$ cat src/rtl/mux8_arb_pkg.sv
// Shared constants, state encoding and helpers for the 8-way round-robin mux arbiter.
package mux8_arb_pkg;

    localparam int unsigned N_REQ = 8;
    localparam int unsigned SEL_W = 3;

    typedef enum logic {
        IDLE,
        GRANT
    } arb_state_t;

    function automatic logic [N_REQ-1:0] onehot8(input logic [SEL_W-1:0] s);
        onehot8    = '0;
        onehot8[s] = 1'b1;
    endfunction

endpackage

$ cat src/rtl/rr_pick8.sv
// Combinational rotate-priority picker: first set request at or after ptr, wrapping modulo 8.
module rr_pick8
    import mux8_arb_pkg::*;
(
    input  logic [N_REQ-1:0] req,
    input  logic [SEL_W-1:0] ptr,
    output logic [SEL_W-1:0] win,
    output logic             any
);

    logic [SEL_W-1:0] idx;

    always_comb begin
        win = ptr;
        any = 1'b0;
        idx = '0;
        for (int unsigned i = 0; i < N_REQ; i++) begin
            idx = ptr + SEL_W'(i);
            if (!any && req[idx]) begin
                win = idx;
                any = 1'b1;
            end
        end
    end

endmodule

$ cat src/rtl/mux8_rr_arbiter.sv
// Round-robin arbiter/sequencer for the shared 8-to-1 datapath mux with a one-entry output register.
// Optional burst lock (grant held until req_last) is enabled by defining MUX_ARB_LOCK_EN.
module mux8_rr_arbiter
    import mux8_arb_pkg::*;
#(
    parameter int unsigned DW = 8
) (
    input  logic                clk,
    input  logic                rst_n,
    input  logic [N_REQ-1:0]    req_valid,
    input  logic [N_REQ*DW-1:0] req_data,
`ifdef MUX_ARB_LOCK_EN
    input  logic [N_REQ-1:0]    req_last,
`endif
    output logic [N_REQ-1:0]    req_ready,
    output logic [SEL_W-1:0]    sel,
    output logic [N_REQ-1:0]    grant,
    output logic                out_valid,
    output logic [DW-1:0]       out_data,
    input  logic                out_ready,
    output logic                busy
);

    arb_state_t       state;
    logic [SEL_W-1:0] ptr;
    logic [SEL_W-1:0] win;
    logic             any;
    logic             slot_free;
    logic             accept;
    logic             rel_beat;

    rr_pick8 u_pick (
        .req (req_valid),
        .ptr (ptr),
        .win (win),
        .any (any)
    );

    // Ready depends only on state, sel and the output slot, never on req_valid.
    assign slot_free = !out_valid || out_ready;
    assign busy      = (state == GRANT);
    assign req_ready = (busy && slot_free) ? onehot8(sel) : '0;
    assign accept    = busy && slot_free && req_valid[sel];

`ifdef MUX_ARB_LOCK_EN
    assign rel_beat = accept && req_last[sel];
`else
    assign rel_beat = accept;
`endif

    always_ff @(posedge clk or negedge rst_n) begin
        if (!rst_n) begin
            state     <= IDLE;
            ptr       <= '0;
            sel       <= '0;
            grant     <= '0;
            out_valid <= 1'b0;
            out_data  <= '0;
        end else begin
            if (accept) begin
                out_data  <= req_data[int'(sel)*DW +: DW];
                out_valid <= 1'b1;
            end else if (out_ready) begin
                out_valid <= 1'b0;
            end

            case (state)
                IDLE: begin
                    if (any) begin
                        sel   <= win;
                        grant <= onehot8(win);
                        state <= GRANT;
                    end
                end
                GRANT: begin
                    if (rel_beat) begin
                        grant <= '0;
                        ptr   <= sel + SEL_W'(1);
                        state <= IDLE;
                    end
                end
                default: state <= IDLE;
            endcase
        end
    end

endmodule

$ cat config.mk
export PLATFORM = asap7
export DESIGN_NAME = mux8_rr_arbiter
export DESIGN_NICKNAME = d
export VERILOG_FILES = /design/src/rtl/mux8_arb_pkg.sv /design/src/rtl/rr_pick8.sv /design/src/rtl/mux8_rr_arbiter.sv
export SDC_FILE = /design/constraint.sdc
export NUM_CORES = 1
export LEC_CHECK = 0
export CORE_AREA = 0.8 0.8 12.7 12.9
export CORNER = BC
export CTS_BUF_LIST = BUFx16f_ASAP7_75t_R
export DETAILED_ROUTE_END_ITERATION = 8
export DIE_AREA = 0 0 13.5 13.7
export DONT_BUFFER_PORTS = 1
export GPL_TIMING_DRIVEN = 0
export PLACE_DENSITY = 0.44
export SYNTH_ARGS = -nofsm -noshare
export SYNTH_HDL_FRONTEND = slang
export SYNTH_SLANG_ARGS = --single-unit
export TNS_END_PERCENT = 50
$ cat constraint.sdc
# times in ps, capacitances in fF
create_clock -name clk -period 410 [get_ports clk]
set_input_delay 20.5 -clock clk [delete_from_list [all_inputs] [get_ports clk]]
set_output_delay 20.5 -clock clk [all_outputs]
set_load 1 [all_outputs]
Word-level counts from Yosys, hierarchy flattened
Cells that the tools add are included.

Register bits: 24. Input port bits: 75. Output and inout bits: 29. Logic and storage cells: 100.

Add/sub/neg operators: 8. $lt $le $gt $ge: 12. Equality and inequality tests: 2. Shift operators: 1. Mux-type cells: 46. Bitwise operators: 1. Reduce and logical (&&, ||, !) cells: 24.

Operators by type and width (count): $shiftx A64 B7 Y8 (1); $lt A3 B4 Y1 const B (10); $bmux W1 S3 (9); $mux W8 (3); $mux W1 (23); $mux W3 (7); $pmux W8 S2 (1); $add A3 B3 Y3 const B (4); $logic_and A1 B1 Y1 (11); $logic_not A1 Y1 (8); $add A3 B1 Y3 const B (2); $add A3 B2 Y3 const B (2); $demux W1 S3 (2); $ge A3 B1 Y1 const B (2); $reduce_and A2 Y1 (3); $ne A2 B1 Y1 const B (1); $ne A2 B2 Y1 const B (1); $pmux W1 S2 (1); $reduce_bool A2 Y1 (1); $logic_or A1 B1 Y1 (1); $not A1 Y1 (1).

Longest topological paths before layout
Gate-level depths: netlist of the first run.

Word-level depth: 30. Mapped depth: 12. Mapped depth without buffers: 9.

Hierarchy
From an unflattened synthesis of the first run, not the netlist that was laid out.

Cells, all modules: 370. Area total of the unflattened synthesis: 41.232 µm².

Modules (own cells, without submodules): mux8_rr_arbiter (instances 1, cells each 240, area each 28.198 µm²); rr_pick8 (instances 1, cells each 130, area each 13.035 µm²).

Worst setup path before layout of the first run
Ideal clock, no wire load.

Path type: flip-flop to flip-flop. From: register ptr[0]. To: register grant[4]. Library setup time: 14.8 ps. Arrival time: 276.6 ps. Data required time: 395.2 ps. Slack: 118.5 ps. Cell stages (with the launch flop): 11. Clock period less this slack: 291.5 ps. Cells stage by stage: DFFASRHQNx1 -> INVx2 -> BUFx3 -> OA211x2 -> OR3x1 -> AND4x2 -> AND5x2 -> AO211x2 -> XNOR2x1 -> AND3x1 -> AO32x2.

Word-level cells in the longest chain between the ends: 30.

RTL lines: from (decl) (RTL line mux8_rr_arbiter.sv:25) `logic [SEL_W-1:0] ptr;`; from (signal assigned) (RTL line mux8_rr_arbiter.sv:78) `ptr <= sel + SEL_W'(1);`; parallel branches: the longest is 30 deep, another holds $add A3 B1 Y3; to (signal assigned) (RTL line mux8_rr_arbiter.sv:71) `grant <= onehot8(win);`; to (decl) (RTL line mux8_rr_arbiter.sv:17) `output logic [N_REQ-1:0] grant,`.

Several ways; the timed one is not identified. The select of a mux whose other input is x is not followed. A chain may end at the register's enable or synchronous reset.

Final worst setup path of the first run
From: register ptr[0]. To: register grant[6].

Same word-level chain as after synthesis.

==> results of run 1 <==
layout make-up:
| type | instances | area [um^2] |
|---|---|---|
| timing repair buffer | 3 | 0.219 |
| tap | 88 | 2.57 |
| clock buffer | 3 | 0.962 |
| buffer | 23 | 2.38 |
| sequential | 24 | 9.10 |
| fill | 719 | 95.2 |
| tie | 24 | 1.05 |
| multi-input combinational | 256 | 27.1 |
| clock inverter | 1 | 0.0583 |
| inverter | 57 | 2.51 |
layer usage:
layer / wire, um / track usage / up-vias
M1: - / - / 1292
M2: 439 / 0.169 / 1864
M3: 463 / 0.125 / 260
M4: 120 / 0.0269 / 52
M5: 61 / 0.0225 / 0
M6: 0 / 0 / 0
M7: 0 / 0 / -
how the worst min path moves through the flow:
stage	startpoint	to	slack (ps)
6_report	rst_n	grant[5]$_DFFE_PN0P_	0.2
5_1_grt	rst_n	grant[5]$_DFFE_PN0P_	2
4_1_cts	rst_n	grant[5]$_DFFE_PN0P_	3
3_5_place_dp	rst_n	grant[5]$_DFFE_PN0P_	4
3_3_place_gp	rst_n	grant[5]$_DFFE_PN0P_	4
2_1_floorplan	rst_n	busy$_DFF_PN0_	4
synthesized netlist by cell type, types with 4 or more instances:
cell type,count,area [um^2]
INVx1,56,2.45
XNOR2x2,8,1.28
NOR2x1,8,0.700
AO32x1,6,0.700
OA211x2,48,5.60
OAI21x1,5,0.583
OA21x2,10,1.02
AO21x1,17,1.49
AND3x1,12,1.05
OR3x1,31,2.71
AND2x2,20,1.75
BUFx2,17,1.24
DFFASRHQNx1,24,9.10
AO221x1,4,0.583
NAND2x1,41,3.59
OR2x2,8,0.700
AND4x1,4,0.408
AOI21x1,10,1.17
repair_timing:
item / CTS / global route
hold buffers: 3 / 0
endpoints found under the hold margin: 25 / 0
resized for setup: 0 / 0
sequential cells by signal, indices dropped and copies added (netlist names):
register and cells:
busy 1, sel 3, out_data 8, grant 8, out_valid 1, ptr 3
logic make-up after synthesis:
group,Yosys count,synth area share
buf+inv,80,0.119
other cells,1,0.00106
flops,24,0.221
compound gates,111,0.313
xor+xnor,11,0.0440
simple gates,134,0.302
worst max-delay path, delay by kind of cell (launching register included):
family                    cells  cell delay [ps]
AOI/OAI and AO/OA             3               68
and+or+nand+nor               4              105
buffers and inverters         2               41
DFF                           1               62
xor gates and xnor gates      1               21
cells in the final DEF, fill, tap and decap left out, types with 12 or more instances in the layout:
| cell | instances |
|---|---|
| INVx1 | 56 |
| OA211x2 | 48 |
| NAND2x1 | 41 |
| OR3x1 | 31 |
| DFFASRHQNx1 | 24 |
| TIEHIx1 | 24 |
| BUFx2 | 20 |
| AND2x2 | 20 |
| AO21x1 | 17 |
| AND3x1 | 12 |
through the flow:
step,worst slack (ps),util,hold WS (ps)
after floorplan,119,-,3.60
after global placement,94.1,0.317,4.05
after detailed placement,97.7,0.317,4.15
after CTS,95.7,0.326,3.35
after global routing,87.3,0.326,2.13
final,93.5,0.326,0.178
==> results.json, run 1 <==
{
  "status": "finished, final reports clean",
  "crit_arrival_ps": 331,
  "synth_warnings": 1,
  "grt_pass1_wl_mm": 1.64,
  "cp-endpoint": "grant[6]$_DFFE_PN0P_",
  "worstPathMaxFanout": 10,
  "relSlewSlack": 0.743,
  "synth_seq_cells": 24,
  "avgSynthCellArea_um2": 0.114,
  "rsz0062_at_grt": "false",
  "cts_buffers": 3,
  "final_area_um2": 45.9,
  "rr_startpoint": "ptr[0]$_DFFE_PN0P_",
  "grt_pass1_vias": 3180,
  "post_dp_cell_area_um2": 44.7,
  "top_level_ports": 104,
  "r2r_cells": 10,
  "worstMarginPinSlew_ps": 82.1,
  "r2r-end": "grant[6]$_DFFE_PN0P_",
  "crit_type": "reg -> reg",
  "worst-r2r-setup-slack_ps": 94,
  "drv_cap": 0,
  "rows": 44,
  "initialDrtViolationCount": 84,
  "required_ps": 425,
  "die-width_um": 13.5,
  "clkTransAtPathRegs_ps": 10,
  "htreeDepth": 1,
  "antenna_cells": 0,
  "routed_wl_mm": 1.09,
  "min_period_ps": 316,
  "critPathLaunch": "ptr[0]$_DFFE_PN0P_",
  "setup_tns_ps": 0,
  "layout.nets": 467,
  "hold_path.class": "in -> async",
  "die_y_um": 13.7,
  "drc": 0,
  "syn_area_um2": 41.1,
  "crit_slowest_cell": "DFFASRHQNx1",
  "cp-end-kind": "flop",
  "critPathMaxStageDelay_ps": 62,
  "routed_via_density": 7.24,
  "yosysSeqAreaShare": 0.221,
  "tritoncts": "done",
  "core_um2": 141,
  "synth-async-reset-ratio": 1.00,
  "setup_viol": 0,
  "fin_crit_sh": 0.772,
  "via_count": 3468,
  "dr.pass1.iters": 4,
  "die-area_um2": 185,
  "ys_types": 39,
  "area_growth_pct": 11.7,
  "final-hold-violation-count": 0,
  "grt_overflow": 0,
  "dp.cells": 472,
  "critPathLaunchType": "flop",
  "fin_skew_ps": 1.64,
  "critical_path.cell_chain": "INVx2 > BUFx3 > OA211x2 > OR3x1 > AND4x2 > AND5x2 > AO211x2 > XNOR2x1 > AND3x1 > AO32x2",
  "gp_congestion": 0.556,
  "grt_max_degree": 25,
  "max_clock_freq_mhz": 3160,
  "clockBufferDepth": 2,
  "root_buffer": "BUFx16f",
  "clk_latency_ps": 29,
  "clock_sinks": 24,
  "cts_setup_buffers": 0,
  "slew_viol_final": 0,
  "dp_hpwl_um": 877,
  "grt_use_total": 0.0699,
  "portBuffers": 0,
  "initial_core_util": 0.291,
  "yosys_most_used_dff": "DFFASRHQNx1",
  "synthCells": 361,
  "drive_gt1_frac": 0.348,
  "stdcell_count": 479,
  "wl_per_cell_um": 2.27,
  "ant_nets": 0
}
Power of run 1 is not shown: default switching activity piles up to over one toggle a cycle in this logic, so the estimate is an artifact.
==> run 2, diff against run 1 <==
==> constraint.sdc (replaced) <==
# times in ps, capacitances in fF
create_clock -name clk -period 305 [get_ports clk]
set_input_delay 15.25 -clock clk [delete_from_list [all_inputs] [get_ports clk]]
set_output_delay 15.25 -clock clk [all_outputs]
set_load 1 [all_outputs]
==> run 2 against run 1 <==
  * Maximum frequency increased by 4.1%
  * Routed wire length decreased by 0.18%
  * Worst hold slack improved by 4.6 ps
  * Utilization increased by 0.36 points
  * Count of clock-buffer cells in the layout unchanged
  * Flip-flop and latch count unchanged
  * Cell area increased by 1.1%
  * Highest routed layer unchanged
  * Critical path depth increased by 1
  * Cell count increased by 1.0%
  * Non-clock buffer count increased by 5
  * Via count increased by 1.5%
  * Critical path type unchanged
  * Sequential share of layout area decreased by 0.22 points
==> results.json, run 2 (synthesized netlist as in run 1, its figures left out) <==
{
  "setup_viol": 0,
  "grt_use_total": 0.0702,
  "hold_path.class": "in -> reg",
  "min_to": "out_valid$_DFFE_PN0P_",
  "top_level_ports": 104,
  "slew_viol_final": 0,
  "die_y_um": 13.7,
  "layout.nets": 472,
  "nFillCells": 717,
  "grt_pass1_vias": 3193,
  "root_buffer": "BUFx16f",
  "fin_skew_ps": 1.62,
  "via_count": 3519,
  "r2r-end": "grant[6]$_DFFE_PN0P_",
  "crit_arrival_ps": 319,
  "max_clock_freq_mhz": 3290,
  "wl_per_cell_um": 2.24,
  "tritoncts": "done",
  "setup_tns_ps": 0,
  "die-area_um2": 185,
  "mostFrequentLayoutCells": "55 x INVx1, 48 x OA211x2, 41 x NAND2x1",
  "grt_overflow": 0,
  "initialDrtViolationCount": 101,
  "clock_sinks": 24,
  "worst-r2r-setup-slack_ps": 0.8,
  "multi_input_area_um2": 27.1,
  "dp_hpwl_um": 877,
  "drv_cap": 0,
  "crit_type": "reg -> reg",
  "largest_registers": "grant x8, out_data x8",
  "cp-end-kind": "flop",
  "clk_latency_ps": 29,
  "die-width_um": 13.5,
  "rr_startpoint": "ptr[1]$_DFFE_PN0P_",
  "dr.pass1.iters": 4,
  "dp_slack_ps": -7.32,
  "clkTransAtPathRegs_ps": 10,
  "worstMarginPinSlew_ps": 82.9,
  "ant_nets": 0,
  "routed_via_density": 7.27,
  "rsz0062_at_grt": "true",
  "drc": 0,
  "htreeDepth": 1,
  "area_growth_pct": 12.9,
  "core_um2": 141,
  "status": "finished, final reports clean",
  "final-hold-violation-count": 0,
  "fin_crit_sh": 0.997,
  "hold_depth": 3,
  "relSlewSlack": 0.741,
  "r2r_cells": 11,
  "antenna_cells": 0,
  "critical_path.cell_chain": "BUFx12 > BUFx12f > OA211x2 > OR3x1 > AND4x1 > BUFx6f > AND5x2 > AO211x2 > XNOR2x1 > AND3x1 > AO32x2",
  "gp_congestion": 0.556,
  "clockBufferDepth": 2,
  "portBuffers": 0,
  "critPathLaunchType": "flop",
  "grt_pass1_wl_mm": 1.65,
  "final-seq-area_um2": 9.10,
  "drive_gt1_frac": 0.359,
  "hp-start": "out_ready",
  "grt_max_degree": 25,
  "critPathMaxStageDelay_ps": 42,
  "initial_core_util": 0.291,
  "crit_slowest_cell": "DFFASRHQNx1",
  "rows": 44,
  "routed_wl_mm": 1.08,
  "min_period_ps": 304,
  "required_ps": 320,
  "cts_buffers": 3,
  "worstPathMaxFanout": 10,
  "final.setup.worst_slack_ps": 0.839,
  "final_common_cell": "INVx1"
}
-- run 2: changes by cell type in the layout (fill, tap and decap cells not counted) --
cell | before | now
BUFx4f | 1 | 0
INVx1 | 56 | 55
BUFx3 | 1 | 5
BUFx12 | 0 | 1
INVx2 | 2 | 3
BUFx12f | 3 | 2
BUFx6f | 1 | 3
-- run 2: worst max path at each step --
stage / startpoint / endpoint / cells after the start
floorplan: ptr[0]$_DFFE_PN0P_ / grant[4]$_DFFE_PN0P_ / 10
global placement: ptr[0]$_DFFE_PN0P_ / grant[4]$_DFFE_PN0P_ / 10
detailed placement: ptr[0]$_DFFE_PN0P_ / grant[6]$_DFFE_PN0P_ / 10
CTS: ptr[1]$_DFFE_PN0P_ / grant[6]$_DFFE_PN0P_ / 11
global route: ptr[1]$_DFFE_PN0P_ / grant[6]$_DFFE_PN0P_ / 11
finish: ptr[1]$_DFFE_PN0P_ / grant[6]$_DFFE_PN0P_ / 11
-- run 2: final cells by class --
type,count,area share
Timing Repair Buffer,8,0.0151
Tie cell,24,0.0226
Tap cell,88,0.0552
Sequential cell,24,0.196
Multi-Input combinational cell,256,0.583
Inverter,57,0.0543
Clock buffer,3,0.0207
Clock inverter,1,0.00126
Buffer,23,0.0515
-- run 2: stage by stage --
step | cell area (um^2) | util | cells | hold WS (ps)
after global placement | 44.7 | 0.317 | 472 | -1.20
after detailed placement | 44.7 | 0.317 | 472 | -1.10
after floorplan | 42.1 | - | 384 | -1.65
after CTS | 46.3 | 0.328 | 482 | 4.62
final | 46.5 | 0.329 | 484 | 4.79
after global routing | 46.5 | 0.329 | 484 | 4.90
-- run 2: repair_timing --
| action | in CTS | in global routing |
|---|---|---|
| endpoints found under the hold margin | 25 | 0 |
| pin swaps | 0 | 7 |
| hold buffers | 4 | 0 |
| setup endpoints to repair | 7 | 10 |
| cloned | 0 | 0 |
| setup buffers | 2 | 2 |
| resized for setup | 1 | 3 |
-- run 2: metal layers --
metal  routed length [um]  track usage  up-vias  share of wire
M1                      -            -     1302              -
M2                    436        0.170     1872           0.40
M3                    460        0.126      291           0.42
M4                    124       0.0269       54           0.11
M5                     62       0.0225        0          0.057
M6                      0            0        0              0
M7                      0            0        -              0
-- run 2: critical path, delay by kind of cell, from the launching register on --
kind / cells / cell delay (ps)
flip-flops: 1 / 42
XOR/XNOR: 1 / 21
AO/OA/AOI/OAI: 3 / 70
buffers and inverters: 3 / 55
AND/OR/NAND/NOR: 4 / 94
Power of run 2 is left out for the same reason.
==> run 3, diff against run 2 <==
--- a/config.mk
+++ b/config.mk
@@ -5,14 +5,14 @@
 export SDC_FILE = /design/constraint.sdc
 export NUM_CORES = 1
 export LEC_CHECK = 0
-export CORE_AREA = 0.8 0.8 12.7 12.9
+export CORE_AREA = 0.8 0.8 11.1 11.3
 export CORNER = BC
 export CTS_BUF_LIST = BUFx16f_ASAP7_75t_R
 export DETAILED_ROUTE_END_ITERATION = 8
-export DIE_AREA = 0 0 13.5 13.7
+export DIE_AREA = 0 0 11.9 12.1
 export DONT_BUFFER_PORTS = 1
 export GPL_TIMING_DRIVEN = 0
-export PLACE_DENSITY = 0.44
+export PLACE_DENSITY = 0.55
 export SYNTH_ARGS = -nofsm -noshare
 export SYNTH_HDL_FRONTEND = slang
 export SYNTH_SLANG_ARGS = --single-unit
==> run 3 against run 2 <==
  * Count of clock-buffer cells in the layout stayed put
  * Setup slack better by 0.051 ps
  * Worst hold slack better by 0.67 ps
  * Via count is 0.97% lower
  * Non-clock buffer count is 1 lower
  * Critical endpoint is now grant[4]$_DFFE_PN0P_
  * Largest cell class unchanged
  * Highest routed layer unchanged
==> results.json, run 3 (synthesized netlist as in run 1, its figures left out) <==
{
  "status": "finished, final reports clean",
  "final_common_cell": "INVx1",
  "setup_viol": 0,
  "worstMarginPinSlew_ps": 80.9,
  "slew_viol_final": 0,
  "cp-end-kind": "flop",
  "drive_gt1_frac": 0.354,
  "tritoncts": "done",
  "core_um2": 105,
  "die-width_um": 11.9,
  "grt_max_degree": 25,
  "clkTransAtPathRegs_ps": 9,
  "clk_latency_ps": 29,
  "initial_core_util": 0.391,
  "top_level_ports": 104,
  "antenna_cells": 0,
  "mostFrequentLayoutCells": "56 x INVx1, 48 x OA211x2, 41 x NAND2x1",
  "cts_buffers": 3,
  "crit_arrival_ps": 318,
  "required_ps": 319,
  "min_period_ps": 304,
  "gp_congestion": 0.567,
  "multi_input_area_um2": 27.1,
  "wl_per_cell_um": 2.15,
  "die_y_um": 12.1,
  "grt_use_total": 0.0836,
  "hold_path.class": "in -> reg",
  "grt_pass1_vias": 3204,
  "routed_via_density": 7.40,
  "crit_type": "reg -> reg",
  "rows": 38,
  "drv_cap": 0,
  "via_count": 3485,
  "die-area_um2": 144,
  "initialDrtViolationCount": 98,
  "rsz0062_at_grt": "true",
  "drc": 0,
  "clock_sinks": 24,
  "worst-r2r-setup-slack_ps": 0.9,
  "dr.pass1.iters": 4,
  "fin_skew_ps": 1.86,
  "final-seq-area_um2": 9.10,
  "cp-endpoint": "grant[4]$_DFFE_PN0P_",
  "clockBufferDepth": 2,
  "htreeDepth": 1,
  "grt_overflow": 0,
  "rr_startpoint": "ptr[1]$_DFFE_PN0P_",
  "nFillCells": 573,
  "area_growth_pct": 11.8,
  "largest_registers": "grant x8, out_data x8",
  "fin_crit_sh": 0.997,
  "whs_ps": 5.46,
  "critPathLaunchType": "flop",
  "dp_hpwl_um": 810,
  "layout.nets": 471,
  "max_clock_freq_mhz": 3290,
  "root_buffer": "BUFx16f",
  "relSlewSlack": 0.747,
  "routed_wl_mm": 1.01,
  "critPathLaunch": "ptr[1]$_DFFE_PN0P_",
  "r2r_cells": 11,
  "ant_nets": 0,
  "portBuffers": 0,
  "r2r-end": "grant[4]$_DFFE_PN0P_",
  "worstPathMaxFanout": 10,
  "final-hold-violation-count": 0,
  "grt_pass1_wl_mm": 1.57
}
==> run 3: cell types whose count changed in the layout (fill, tap and decap cells not counted) <==
cell and delta:
BUFx3 -1, BUFx4f +1, BUFx6f -1, INVx1 +1, INVx2 -1
==> run 3: final cells by class <==
class                      count  area share
buffer                        23      0.0514
clock buffer                   3      0.0209
clock inverter                 1     0.00127
inverter                      57      0.0546
multi-input combinational    256       0.590
sequential                    24       0.198
tap                           76      0.0482
tie                           24      0.0228
timing repair buffer           7      0.0133
==> run 3: worst min-delay path by stage <==
stage / start / end / slack [ps] / depth (start not counted)
2_1_floorplan: rst_n / busy$_DFF_PN0_ / -2 / 0
3_3_place_gp: rst_n / out_valid$_DFFE_PN0P_ / -1 / 0
3_5_place_dp: rst_n / grant[5]$_DFFE_PN0P_ / -1 / 0
4_1_cts: out_ready / out_valid$_DFFE_PN0P_ / 5 / 3
5_1_grt: out_ready / out_valid$_DFFE_PN0P_ / 6 / 3
6_report: out_ready / out_valid$_DFFE_PN0P_ / 5 / 3
==> run 3: worst max-delay path: stages (launching register included) <==
cell and delay (ps):
DFFASRHQNx1 42, BUFx12 23, BUFx4f 19, NAND2x1 11
OA211x2 22, OR3x1 15, AND4x2 32, AND5x2 34
AO211x2 23, XNOR2x1 21, AND3x1 21, AO32x2 20
==> run 3: metrics by stage <==
step	cells	cell area (um^2)	setup TNS (ps)	worst slack [ps]	util
2_1_floorplan	384	42.1	0	13.5	-
3_3_place_gp	460	44.4	-19.8	-7.38	0.421
3_5_place_dp	460	44.4	-13.1	-5.79	0.421
4_1_cts	470	45.9	0	1.15	0.436
5_1_grt	471	46.0	-13.8	-6.91	0.437
6_report	471	46.0	0	0.891	0.437
==> run 3: what timing repair did <==
| item | 4_1_cts | 5_1_grt |
|---|---|---|
| resized for setup | 0 | 2 |
| hold buffers | 4 | 0 |
| endpoints found under the setup margin | 4 | 10 |
| endpoints found under the hold margin | 25 | 0 |
| setup buffers | 2 | 1 |
| pin swaps | 1 | 4 |
==> run 3: per-layer routing <==
metal / track usage / wire [um] / vias up / share of wire
M7: 0 / 0 / - / 0
M3: 0.155 / 446 / 246 / 0.44
M1: - / - / 1302 / -
M4: 0.0219 / 103 / 50 / 0.10
M5: 0.0238 / 50 / 0 / 0.049
M6: 0 / 0 / 0 / 0
M2: 0.210 / 413 / 1887 / 0.41
Power of run 3 is left out for the same reason.
